--- config.mk ---
export PLATFORM = asap7
export DESIGN_NAME = noc_input_unit_flat
export DESIGN_NICKNAME = d
export VERILOG_FILES = /design/src/rtl/noc_in_if.sv /design/src/rtl/noc_input_unit.sv /design/src/flat_wrapper.sv
export SDC_FILE = /design/constraint.sdc
export NUM_CORES = 1
export LEC_CHECK = 0
export ABC_AREA = 1
export BUFFER_PORTS_ARGS = -buffer_cell BUFx2_ASAP7_75t_R
export CAP_MARGIN = 20
export CORE_MARGIN = 1.5
export CORE_UTILIZATION = 55
export CORNER = BC
export DETAILED_ROUTE_END_ITERATION = 7
export GPL_ROUTABILITY_DRIVEN = 0
export PLACE_DENSITY = 0.77
export SLEW_MARGIN = 20
export SYNTH_ARGS = -nofsm -noshare
export SYNTH_HDL_FRONTEND = slang
export SYNTH_SLANG_ARGS = --single-unit
--- constraint.sdc ---
# times in ps, capacitances in fF
create_clock -name clk -period 650 [get_ports clk]
set_clock_uncertainty 20 [all_clocks]
set_input_delay 130 -clock clk [delete_from_list [all_inputs] [get_ports clk]]
set_output_delay 130 -clock clk [all_outputs]
set_load 2 [all_outputs]
--- src/rtl/noc_in_if.sv ---
// Router input-port link bundle: upstream flit/credit link, switch-allocator
// handshake, and crossbar output.
interface noc_in_if #(
  parameter int unsigned FLIT_W = 32
);
  logic              in_valid;
  logic [FLIT_W-1:0] in_flit;
  logic              credit_out;
  logic              ds_ready;
  logic              req;
  logic [2:0]        route_sel;
  logic              grant;
  logic              out_valid;
  logic [FLIT_W-1:0] out_flit;
  logic              err;

  // Upstream link, allocator and downstream side.
  modport master (
    output in_valid, in_flit, ds_ready, grant,
    input  credit_out, req, route_sel, out_valid, out_flit, err
  );

  // The input unit itself.
  modport slave (
    input  in_valid, in_flit, ds_ready, grant,
    output credit_out, req, route_sel, out_valid, out_flit, err
  );
endinterface

--- src/rtl/noc_input_unit.sv ---
// Router input port: flit FIFO, per-packet XY route computation, switch-allocator
// request generation and wormhole forwarding with credit return upstream.
module noc_input_unit #(
  parameter int unsigned FLIT_W  = 32,
  parameter int unsigned DEPTH   = 4,
  parameter int unsigned COORD_W = 3,
  parameter int unsigned CUR_X   = 0,
  parameter int unsigned CUR_Y   = 0
) (
  input logic   clk,
  input logic   rst,
  noc_in_if.slave bus
);

  localparam int unsigned PTR_W = $clog2(DEPTH);
  localparam int unsigned CNT_W = $clog2(DEPTH + 1);

  localparam logic [COORD_W-1:0] CUR_XC = COORD_W'(CUR_X);
  localparam logic [COORD_W-1:0] CUR_YC = COORD_W'(CUR_Y);

  localparam logic [2:0] PORT_LOCAL = 3'd0;
  localparam logic [2:0] PORT_EAST  = 3'd1;
  localparam logic [2:0] PORT_WEST  = 3'd2;
  localparam logic [2:0] PORT_NORTH = 3'd3;
  localparam logic [2:0] PORT_SOUTH = 3'd4;

  typedef enum logic {IDLE, ACTIVE} state_t;

  state_t state, state_d;

  logic [FLIT_W-1:0]  mem [DEPTH];
  logic [PTR_W-1:0]   rd_ptr, wr_ptr;
  logic [CNT_W-1:0]   count;

  logic [FLIT_W-1:0]  head;
  logic [1:0]         head_type;
  logic               is_head, is_tail;
  logic               empty, full;
  logic [COORD_W-1:0] dest_x, dest_y;
  logic [2:0]         route_d, route_q;

  logic pop_fwd, stray, bad_grant, latch_route;
  logic pop, push, overflow;

  logic              out_valid_q;
  logic [FLIT_W-1:0] out_flit_q;
  logic              credit_q;
  logic              err_q;

  assign head      = mem[rd_ptr];
  assign head_type = head[FLIT_W-1 -: 2];
  assign is_head   = head_type[0];
  assign is_tail   = head_type[1];
  assign empty     = (count == '0);
  assign full      = (count == CNT_W'(DEPTH));
  assign dest_x    = head[COORD_W-1:0];
  assign dest_y    = head[2*COORD_W-1 -: COORD_W];

  // Dimension-ordered routing: resolve X completely before Y.
  always_comb begin
    route_d = PORT_LOCAL;
    if (dest_x > CUR_XC)      route_d = PORT_EAST;
    else if (dest_x < CUR_XC) route_d = PORT_WEST;
    else if (dest_y > CUR_YC) route_d = PORT_NORTH;
    else if (dest_y < CUR_YC) route_d = PORT_SOUTH;
  end

  always_ff @(posedge clk or posedge rst) begin
    if (rst) state <= IDLE;
    else     state <= state_d;
  end

  // Next state plus the pop/error decisions that depend on it.
  always_comb begin
    state_d     = state;
    pop_fwd     = 1'b0;
    stray       = 1'b0;
    bad_grant   = 1'b0;
    latch_route = 1'b0;
    case (state)
      IDLE: begin
        if (bus.grant) bad_grant = 1'b1;
        if (!empty) begin
          if (is_head) begin
            latch_route = 1'b1;
            state_d     = ACTIVE;
          end else begin
            stray = 1'b1;
          end
        end
      end
      ACTIVE: begin
        if (bus.grant) begin
          if (empty) begin
            bad_grant = 1'b1;
          end else begin
            pop_fwd = 1'b1;
            if (is_tail) state_d = IDLE;
          end
        end
      end
      default: state_d = IDLE;
    endcase
  end

  assign pop      = pop_fwd || stray;
  assign push     = bus.in_valid && (!full || pop);
  assign overflow = bus.in_valid && full && !pop;

  // Suppression keeps a grant that will arrive next cycle from hitting an
  // empty buffer or the head of the following packet.
  assign bus.req = (state == ACTIVE) && !empty && bus.ds_ready &&
                   !(bus.grant && ((count == CNT_W'(1)) || is_tail));

  always_ff @(posedge clk) begin
    if (push) mem[wr_ptr] <= bus.in_flit;
  end

  always_ff @(posedge clk or posedge rst) begin
    if (rst) begin
      rd_ptr      <= '0;
      wr_ptr      <= '0;
      count       <= '0;
      route_q     <= PORT_LOCAL;
      out_valid_q <= 1'b0;
      out_flit_q  <= '0;
      credit_q    <= 1'b0;
      err_q       <= 1'b0;
    end else begin
      if (push) wr_ptr <= wr_ptr + PTR_W'(1);
      if (pop)  rd_ptr <= rd_ptr + PTR_W'(1);
      case ({push, pop})
        2'b10:   count <= count + CNT_W'(1);
        2'b01:   count <= count - CNT_W'(1);
        default: count <= count;
      endcase
      if (latch_route) route_q <= route_d;
      out_valid_q <= pop_fwd;
      if (pop_fwd) out_flit_q <= head;
      credit_q <= pop;
      err_q    <= overflow || stray || bad_grant;
    end
  end

  assign bus.route_sel  = route_q;
  assign bus.out_valid  = out_valid_q;
  assign bus.out_flit   = out_flit_q;
  assign bus.credit_out = credit_q;
  assign bus.err        = err_q;

endmodule

--- src/flat_wrapper.sv ---
// flat-port wrapper written by rule: the top's interface ports become plain ports
module noc_input_unit_flat 
#(
  parameter int unsigned FLIT_W  = 32,
  parameter int unsigned DEPTH   = 4,
  parameter int unsigned COORD_W = 3,
  parameter int unsigned CUR_X   = 0,
  parameter int unsigned CUR_Y   = 0
)
  (clk, rst, bus_in_valid, bus_in_flit, bus_ds_ready, bus_grant, bus_credit_out, bus_req, bus_route_sel, bus_out_valid, bus_out_flit, bus_err);
  noc_in_if #(.FLIT_W(FLIT_W)) bus_i ();
  input logic clk;
  input logic rst;
  input wire logic [$bits(bus_i.in_valid)-1:0] bus_in_valid;
  input wire logic [$bits(bus_i.in_flit)-1:0] bus_in_flit;
  input wire logic [$bits(bus_i.ds_ready)-1:0] bus_ds_ready;
  input wire logic [$bits(bus_i.grant)-1:0] bus_grant;
  output wire logic [$bits(bus_i.credit_out)-1:0] bus_credit_out;
  output wire logic [$bits(bus_i.req)-1:0] bus_req;
  output wire logic [$bits(bus_i.route_sel)-1:0] bus_route_sel;
  output wire logic [$bits(bus_i.out_valid)-1:0] bus_out_valid;
  output wire logic [$bits(bus_i.out_flit)-1:0] bus_out_flit;
  output wire logic [$bits(bus_i.err)-1:0] bus_err;
  assign bus_i.in_valid = bus_in_valid;
  assign bus_i.in_flit = bus_in_flit;
  assign bus_i.ds_ready = bus_ds_ready;
  assign bus_i.grant = bus_grant;
  assign bus_credit_out = bus_i.credit_out;
  assign bus_req = bus_i.req;
  assign bus_route_sel = bus_i.route_sel;
  assign bus_out_valid = bus_i.out_valid;
  assign bus_out_flit = bus_i.out_flit;
  assign bus_err = bus_i.err;
  noc_input_unit #(.FLIT_W(FLIT_W), .DEPTH(DEPTH), .COORD_W(COORD_W), .CUR_X(CUR_X), .CUR_Y(CUR_Y)) u_core (.clk(clk), .rst(rst), .bus(bus_i));
endmodule
==> results of run 1 <==
==> worst paths after layout <==
check / from / end / slack, ps
worst max register to register: u_core.rd_ptr[0] / u_core.mem[3][13] / 232
worst min register to register: u_core.bus.out_flit[25] / u_core.bus.out_flit[25] / 18
worst max-delay path: u_core.rd_ptr[0] / bus_req / 174
min in group asynchronous: rst / u_core.bus.route_sel[0] / 76
worst min-delay path: u_core.bus.out_flit[25] / u_core.bus.out_flit[25] / 18
max in group asynchronous: rst / u_core.bus.out_flit[14] / 500
==> worst max-delay path, stage by stage, from the launching register on <==
cell         delay [ps]
DFFASRHQNx1          39
BUFx3                41
INVx2                68
AO21x1               30
AO21x1               17
NAND2x1              19
OAI21x1               9
AND3x1               12
BUFx2                15
==> power breakdown <==
part / switching, mW / total (mW) / internal (mW) / leakage (nW)
clock network: 0.149 / 0.337 / 0.187 / 4.36
logic: 0.600 / 1.13 / 0.531 / 40.1
registers: 0.120 / 0.868 / 0.748 / 23.4
==> cells by family (layout without fill, tap and decap cells) <==
family,Yosys count,count (layout)
buffers and inverters,124,171
XOR/XNOR,6,6
AO/OA/AOI/OAI,317,317
other,2,46
flip-flops,173,173
AND/OR/NAND/NOR,312,312
==> through the flow <==
stage | cell area [µm²] | util, % | cells | hold slack, ps
after floorplan | 124 | - | 978 | 16.9
after global routing | 133 | 61.3 | 1133 | 18.8
after global placement | 128 | 59.1 | 1101 | 17.9
after detailed placement | 128 | 59.1 | 1101 | 18.1
after CTS | 133 | 61.3 | 1133 | 18.3
final | 133 | 61.3 | 1133 | 18.1
==> cell usage in the layout, fill, tap and decap left out <==
master         n
AND3x1         6
TIELOx1        1
BUFx3          5
INVx3          4
INVx2          2
OA21x2       128
INVx1         56
AOI21x1        2
BUFx8          1
BUFx2         79
BUFx12         1
AO21x1       134
DFFASRHQNx1   45
NAND3x1        1
INVx4          1
AOI211x1       1
BUFx4f         3
OAI21x1       44
XOR2x2         5
OR2x2          1
DFFHQNx1     128
BUFx6f         1
OAI22x1        7
NAND2x2        5
BUFx10        16
NOR3x1         1
AND2x2         5
NOR2x1       287
TIEHIx1       45
BUFx4          1
INVx5          1
NAND2x1        6
AO221x1        1
XNOR2x2        1
==> layer usage <==
metal  routed length, µm  vias to the layer above  part of all wire [%]  track usage, %
M3                  1120                      368                    49            17.6
M2                   926                     4368                    40            20.9
M7                     0                        -                     0               0
M6                     0                        0                     0               0
M4                   198                       60                   8.6            2.43
M1                     -                     3132                     -               -
M5                    55                        0                   2.4            2.06
==> flip-flops by register name, indices dropped and copies added (netlist names) <==
name and count:
u_core.bus.err 1, u_core.wr_ptr 2, u_core.mem 128, u_core.rd_ptr 2, u_core.bus.route_sel 2, u_core.count 3, u_core.bus.out_valid 1, u_core.bus.out_flit 32
u_core.state 1, u_core.bus.credit_out 1
==> area by class of cell <==
| class | count | area, µm² | area share, % |
|---|---|---|---|
| Timing Repair Buffer | 80 | 5.98 | 4.49 |
| Clock inverter | 5 | 0.408 | 0.306 |
| Multi-Input combinational cell | 635 | 60.2 | 45.2 |
| Sequential cell | 173 | 54.4 | 40.8 |
| Clock buffer | 27 | 4.49 | 3.37 |
| Inverter | 59 | 2.64 | 1.98 |
| Tie cell | 46 | 2.01 | 1.51 |
| Tap cell | 108 | 3.15 | 2.36 |
==> summary.txt, run 1 <==
Drt
  • ANT nets after route: 0
  • Drt wl/cell: 2.03 µm
  • Length of the first detailed-routing pass in iterations: 4
  • Iteration-0 DRC Markers: 107
  • Vias per cell: approximately 7
  • Post-Route WL: roughly 2.3 mm
  • Vias post-DR: slightly below 8000
  • Drt drc: 0

Critical path
  • Worst EP required: 500 ps
  • R2R depth: 10
  • Crit. End Element: output pin
  • Critical setup path kind: reg -> out
  • Critical Path AT: between 300 and 400 ps
  • Crit Path Max Fanout: 34
  • CP Launch Type: flop

Clock network
  • CTS max path bufs: 2
  • CTS buffer count: 17
  • CTS Root Cell: BUFx4
  • Clock transition at path regs: between 10 and 15 ps
  • H-tree depth: 4
  • # resized after CTS: 0
  • Cts-stage hold buffer count: 0
  • Setup Buffers After CTS: 0
  • Worst-Skew Late Latency: about 63 ps
  • Clock sink count: 173
  • CTS tree: built

STA
  • Final max-slew violation count: 0
  • Final worst path period share: between 70 and 80%
  • Unrepaired setup endpoints after global routing: no
  • Tmin final: between 400 and 500 ps
  • Setup TNS Final: 0 ps
  • Fmax: between 2000 and 2500 MHz
  • Hold Fails Final Rpt: 0
  • Worst slew margin: between 20% and 30%
  • Worst-margin pin slew: between 200 and 250 ps
  • Final setup vio count: 0
  • PnR worst setup slack: about 170 ps

Placement
  • I/O Buffers: 74
  • Pre-CTS WS: 234 ps
  • Detailed placer's ending HPWL: about 1.3 mm

Cells and area
  • Final nets: about 1000
  • ANT cells: 0
  • Share of layout cells above drive strength 1: around 25%
  • Area Growth Syn to Fin: 8.88%
  • Fill count: roughly 1200

Synthesis
  • Ys flop type: DFFHQNx1
  • Ys Warns: 1
  • Synth area leader: DFFHQNx1
  • Post-synth top area share: 30.5%
  • Register area share after synthesis: ~44%
  • Post-Syn Area: 122 µm²
  • Post-synth ARST share: about a quarter
  • Simple-Gate Fraction of Synth Area: a little under a quarter
  • Post-synthesis adder-cell area fraction: 0%
  • Ranking of synthesized cells by area: DFFHQNx1 (30%), NOR2x1 (21%), DFFASRHQNx1 (14%)
  • Compound-Gate Fraction of Synth Area: 25.7%
  • Synth cell count leaders: NOR2x1 (287), AO21x1 (134), DFFHQNx1 (128), OA21x2 (128), INVx1 (56)
  • XOR/XNOR Fraction of Synth Area: less than 1%
  • Synth Area per Inst: about 0.13 µm²
  • Largest family of logic cells by synthesized area: compound AO/OA/AOI/OAI gates
  • Cells after Synth: approximately 930
  • Most frequent cell after synthesis: NOR2x1
  • Synth Register Bits: around 170
  • Synth cell types: 28

Run status
  • Status: completed

Global routing
  • First-pass GRT wire length: between 3 and 4 mm
  • Largest net degree at the start of global routing: 130
  • GR Overflow Total: 0
  • Vias in the first global route: ~7400
  • Gr usage total: 8.82%

Floorplan
  • Die area: between 300 and 400 µm²
  • Die H: around 18 µm
  • Top Ports: 76
  • Starting Density: between 50% and 60%
  • Core area: between 200 and 250 µm²
  • Die Wd: approximately 18 µm
  • Cell row count: between 50 and 60

Power and ir drop
  • Tot Pwr: between 2 and 2.5 mW
  • Peak supply drop: 5280 µV
  • Leakage power: about 68 nW
  • Pwr per Cell Area: ~18000 mW/mm²

Min path
  • Worst hold path class: reg -> reg
  • Hold Path Depth: 1

Run
  • Max-cap violations: 0
Note: power is estimated with default switching activity, not from simulation.
==> run 2: changes to the inputs <==
ABC_AREA = 0   (was 1)
clock period = 441 ps   (was 650 ps; I/O delays follow)
==> run 2 against run 1 <==
  * Non-clock buffer count rose by 7
  * Global-route usage increased by 0.19 points
  * Critical path depth is 1 lower
  * First-iteration DRC count up 74%
  * Sequential power is 47% higher
  * Clock power rose by 58%
  * Total power is 47% higher
  * Sequential cell count unchanged
  * Register-to-register slack got worse by 180 ps
  * Critical endpoint unchanged
  * Largest power group unchanged
  * Highest routed layer unchanged
==> summary.txt, run 2 <==
Floorplan
  • Starting Density: 56.5%
  • Die H: approximately 18 µm
  • Die area: about 320 µm²
  • Die Wd: approximately 18 µm
  • Cell row count: between 50 and 60
  • Core area: 217 µm²
  • Top Ports: 76

Global routing
  • GR Overflow Total: 0
  • Gr usage total: under 10%
  • Largest net degree at the start of global routing: 85
  • First-pass GRT wire length: between 3 and 4 mm
  • Vias in the first global route: between 7000 and 8000

STA
  • Fmax: around 2400 MHz
  • Tmin final: 423 ps
  • Hold slack: around 16 ps
  • Final max-slew violation count: 0
  • Final worst path period share: between 90% and 100%
  • Worst-margin pin slew: about 200 ps
  • Hold Fails Final Rpt: 0
  • Unrepaired setup endpoints after global routing: no
  • Setup TNS Final: 0 ps
  • Worst slew margin: between 30% and 40%
  • Final setup vio count: 0

Critical path
  • Crit Path Max Fanout: 32
  • Crit. End Element: output pin
  • Worst EP required: approximately 330 ps
  • Critical Path AT: approximately 320 ps
  • CP Launch Type: flop
  • RR Startpoint: u_core.rd_ptr[0]
  • Critical setup path kind: reg -> out
  • Critical Path Start: u_core.rd_ptr[1]

Power and ir drop
  • Pwr per Cell Area: around 26000 mW/mm²
  • Leakage power: 76.4 nW
  • Peak supply drop: 9080 µV

Synthesis
  • Register area share after synthesis: ~44%
  • Post-synth top area share: 30.4%
  • Most frequent cell after synthesis: OA211x2
  • Synth area leader: DFFHQNx1
  • Cells after Synth: around 950
  • Synth Register Bits: roughly 170
  • Ys flop type: DFFHQNx1
  • Post-Syn Area: approximately 120 µm²
  • Ranking of synthesized cells by area: DFFHQNx1 (30%), OA211x2 (18%), DFFASRHQNx1 (14%)
  • Synth Area per Inst: around 0.13 µm²
  • Synth cell count leaders: OA211x2 (191), INVx1 (178), DFFHQNx1 (128), AO21x1 (73), BUFx2 (68)
  • Synth cell types: 33
  • Post-synth ARST share: 26.0%
  • Ys Warns: 1

Drt
  • Drt drc: 0
  • Vias post-DR: about 8500
  • Post-Route WL: approximately 2.4 mm
  • Iteration-0 DRC Markers: roughly 190
  • Vias per cell: around 7.5
  • Drt wl/cell: about 2.1 µm
  • ANT nets after route: 0
  • Length of the first detailed-routing pass in iterations: 4

Cells and area
  • Area Growth Syn to Fin: 8.07%
  • ANT cells: 0
  • Share of layout cells above drive strength 1: 41.2%
  • Storage element area: around 54 µm²
  • Fill count: around 1200
  • Most frequent cells in the layout: OA211x2 (191), INVx1 (178), DFFHQNx1 (128)
  • Final nets: about 1000
  • Number of flip-flops in the largest register: 128
  • Most flop-heavy register: u_core.mem
  • Commonest non-fill, non-tap cell in the layout: OA211x2
  • Finished Core Util: roughly three fifths
  • Area of the multi-input gates: ~53 µm²

Run
  • Max-cap violations: 0

Run status
  • Status: completed

Min path
  • Hold path start: u_core.mem[3][6]
  • Worst hold path class: reg -> reg

Clock network
  • CTS Root Cell: BUFx4
  • Worst-Skew Late Latency: 64 ps
  • # resized after CTS: 0
  • Clock sink count: roughly 170
  • Setup Buffers After CTS: 0
  • Cts-stage hold buffer count: 0
  • CTS max path bufs: 2
  • CTS tree: built
  • Clock transition at path regs: about 14 ps
  • CTS buffer count: 17
  • H-tree depth: 4

Placement
  • I/O Buffers: 74
  • Detailed placer's ending HPWL: between 1 and 1.5 mm
==> run 2: changes by cell type in the layout (fill, tap and decap cells not counted), sizes merged, moves of 6 or more <==
cell / previous run / this run
OA211: 0 / 191
OA21: 128 / 34
NAND2: 11 / 66
NOR2: 287 / 6
OAI21: 44 / 3
INV: 64 / 192
OR3: 0 / 38
XNOR2: 1 / 7
==> run 2: final cells by class <==
cell class | instances | area share (%)
inverter | 179 | 5.94
multi-input combinational | 508 | 40.1
tie | 46 | 1.52
timing repair buffer | 87 | 5.06
clock inverter | 13 | 0.968
clock buffer | 19 | 3.05
tap | 108 | 2.37
sequential | 173 | 41.0
==> run 2: stage by stage <==
stage          std cells  cell area, µm²  power (mW)  setup slack, ps
2_1_floorplan        989             125        2.80              154
3_3_place_gp        1101             127        2.91             61.1
3_5_place_dp        1101             127        2.92             56.2
4_1_cts             1133             133        3.44             18.9
5_1_grt             1133             133        3.55             6.08
6_report            1133             133        3.44             17.7
==> run 2: critical path: stages, from the launching register on <==
cell,delay (ps)
DFFASRHQNx1,82
INVx1,21
BUFx3,36
OA211x2,43
OA21x2,20
OR4x1,26
INVx1,6
BUFx2,15
==> run 2: power by group <==
group	internal (mW)	total, mW	switching [mW]
Sequential	1.12	1.28	0.165
Combinational	0.796	1.63	0.835
Clock	0.280	0.533	0.252
Total	2.19	3.44	1.25
==> run 2: metal layers <==
| layer | global-route usage [%] | up-vias | wire length, µm |
|---|---|---|---|
| M6 | 0 | 0 | 0 |
| M4 | 2.25 | 75 | 209 |
| M2 | 21.0 | 4679 | 943 |
| M7 | 0 | - | 0 |
| M1 | - | 3300 | - |
| M5 | 2.38 | 0 | 75 |
| M3 | 18.2 | 462 | 1210 |
==> run 2: path summary, 6_finish.rpt <==
kind	end	slack (ps)	depth (start not counted)
setup / recovery	bus_req	18	7
hold / removal	u_core.mem[3][6]	16	1
setup reg to reg	u_core.mem[2][17]	53	6
hold reg to reg	u_core.mem[3][6]	16	1
max in group asynchronous	u_core.bus.out_flit[26]	288	3
min in group asynchronous	u_core.bus.out_flit[8]	32	2
==> run 2: cells by family (layout without fill, tap and decap cells) <==
family                    Yosys count  count (layout)  share of synthesized area (%)
other                               2              46                         0.0713
and+or+nand+nor                   127             127                           9.21
xor gates and xnor gates            7               7                          0.915
AOI/OAI and AO/OA                 374             374                           33.2
buffers and inverters             262             298                           12.3
DFF                               173             173                           44.3
==> run 3: changes to the inputs <==
BUFFER_PORTS_ARGS = -buffer_cell BUFx4_ASAP7_75t_R   (was -buffer_cell BUFx2_ASAP7_75t_R)
==> run 3 against run 2 <==
  * First-iteration DRC count rose by 20%
  * Global-route usage rose by 0.062 points
  * Register-to-register slack improved by 61 ps
  * Utilization rose by 1.2 points
  * Sequential share of layout area fell by 0.77 points
  * Routed wire length barely moved
  * Setup slack improved by 55 ps
  * Count of clock-buffer cells in the layout rose by 10
  * Fmax rose by 15%
  * Die area did not move
  * Sequential power barely moved
  * Largest cell class unchanged
  * Largest power group unchanged
  * Highest routed layer unchanged
==> summary.txt, run 3 (synthesis results as in run 2) <==
Floorplan
  • Die area: approximately 320 µm²
  • Cell row count: 54
  • Die H: ~18 µm
  • Die Wd: ~18 µm
  • Starting Density: about 56%
  • Core area: 217 µm²
  • Top Ports: 76

Drt
  • Vias per cell: approximately 7.6
  • Length of the first detailed-routing pass in iterations: 4
  • Drt wl/cell: about 2.1 µm
  • ANT nets after route: 0
  • Drt drc: 0
  • Post-Route WL: 2.43 mm
  • Vias post-DR: 8577
  • Iteration-0 DRC Markers: approximately 220

Clock network
  • Cts-stage hold buffer count: 0
  • Clock sink count: roughly 170
  • CTS max path bufs: 2
  • CTS Root Cell: BUFx4
  • CTS tree: built
  • Worst-Skew Late Latency: 63 ps
  • CTS buffer count: 17
  • Setup Buffers After CTS: 0
  • H-tree depth: 4
  • Clock transition at path regs: around 13 ps
  • # resized after CTS: 0

Critical path
  • CP Launch Type: flop
  • Critical Path AT: between 200 and 300 ps
  • FF-to-FF End: u_core.mem[3][14]
  • RR Startpoint: u_core.rd_ptr[0]
  • R2R depth: 6
  • Critical setup path kind: reg -> out
  • Critical Path Start: u_core.rd_ptr[1]
  • Worst EP required: approximately 330 ps
  • Crit Path Max Fanout: 16
  • Crit. End Element: output pin
  • Worst Setup EP: bus_req
  • Reg2reg setup slack: between 100 and 150 ps

STA
  • Worst-margin pin slew: around 250 ps
  • Setup TNS Final: 0 ps
  • Unrepaired setup endpoints after global routing: no
  • Worst slew margin: between 20% and 30%
  • Hold slack: between 15 and 20 ps
  • Hold Fails Final Rpt: 0
  • Fmax: around 2700 MHz
  • Final worst path period share: 83.5%
  • Tmin final: between 300 and 400 ps
  • Final max-slew violation count: 0
  • Final setup vio count: 0

Placement
  • Placed cell area: approximately 130 µm²
  • I/O Buffers: 74
  • Detailed placer's ending HPWL: about 1.5 mm

Cells and area
  • Design area: 135 µm²
  • Most flop-heavy register: u_core.mem
  • Commonest non-fill, non-tap cell in the layout: OA211x2
  • Share of layout cells above drive strength 1: around two fifths
  • Area Growth Syn to Fin: 10.1%
  • Most frequent cells in the layout: OA211x2 (191), INVx1 (178), DFFHQNx1 (128)
  • ANT cells: 0
  • Number of flip-flops in the largest register: between 100 and 150
  • Final nets: ~1100

Power and ir drop
  • Net load switching power: 1.22 mW
  • Pwr per Cell Area: roughly 26000 mW/mm²
  • Tot Pwr: 3.53 mW
  • Cell internal pwr: ~2.3 mW
  • Clock power share: ~16%
  • Sw Ratio: 34.6%
  • Peak supply drop: a little over 8000 µV
  • Leakage power: 79.4 nW
  • Gate power share: around 49%
  • Seq pwr share: 35.9%

Global routing
  • Vias in the first global route: 7632
  • GR Overflow Total: 0
  • First-pass GRT wire length: 3.85 mm
  • Gr usage total: 9.07%
  • Largest net degree at the start of global routing: between 100 and 150

Min path
  • Worst hold path class: reg -> reg

Run status
  • Status: completed

Run
  • Max-cap violations: 0
-- run 3: stage by stage --
stage                     setup slack (ps)  utilization [%]  cells
final                                 72.6             62.2   1135
after global placement                 117             59.6   1103
after floorplan                        154                -    989
after detailed placement               114             59.6   1103
after CTS                             56.1             62.2   1135
after global routing                  60.1             62.2   1135
-- run 3: worst min-delay path by stage --
stage	from	end	depth (start not counted)
after floorplan	u_core.mem[3][6]	u_core.mem[3][6]	1
after global placement	u_core.mem[3][6]	u_core.mem[3][6]	1
after detailed placement	u_core.mem[3][6]	u_core.mem[3][6]	1
after CTS	u_core.mem[3][6]	u_core.mem[3][6]	1
after global routing	u_core.mem[0][6]	u_core.mem[0][6]	1
final	u_core.mem[3][6]	u_core.mem[3][6]	1
-- run 3: cell type report --
class / instances / area [µm²]
Multi-Input combinational cell: 508 / 53.2
Inverter: 179 / 7.87
Tie cell: 46 / 2.01
Fill cell: 1140 / 82.2
Timing Repair Buffer: 89 / 8.98
Sequential cell: 173 / 54.4
Clock inverter: 3 / 0.219
Tap cell: 108 / 3.15
Clock buffer: 29 / 5.35
-- run 3: power by group through the flow --
stage               Sequential, mW  Combinational (mW)  Clock, mW
floorplan                     1.26                1.54          0
global placement              1.28                1.68          0
detailed placement            1.29                1.69          0
CTS                           1.27                1.69      0.556
global route                  1.28                1.78      0.573
finish                        1.27                1.71      0.552
-- run 3: worst max-delay path: stages (launching register included) --
cell and delay, ps:
DFFASRHQNx1 43, INVx1 34, OA211x2 49, OA21x2 20, OR4x1 26, INVx1 6, BUFx4 18
-- run 3: per-layer routing --
metal	global-route usage (%)	wire, µm	vias to the layer above
M5	2.18	66	0
M3	17.9	1190	508
M4	2.20	209	64
M6	0	0	0
M1	-	-	3304
M7	0	0	-
M2	22.0	967	4701
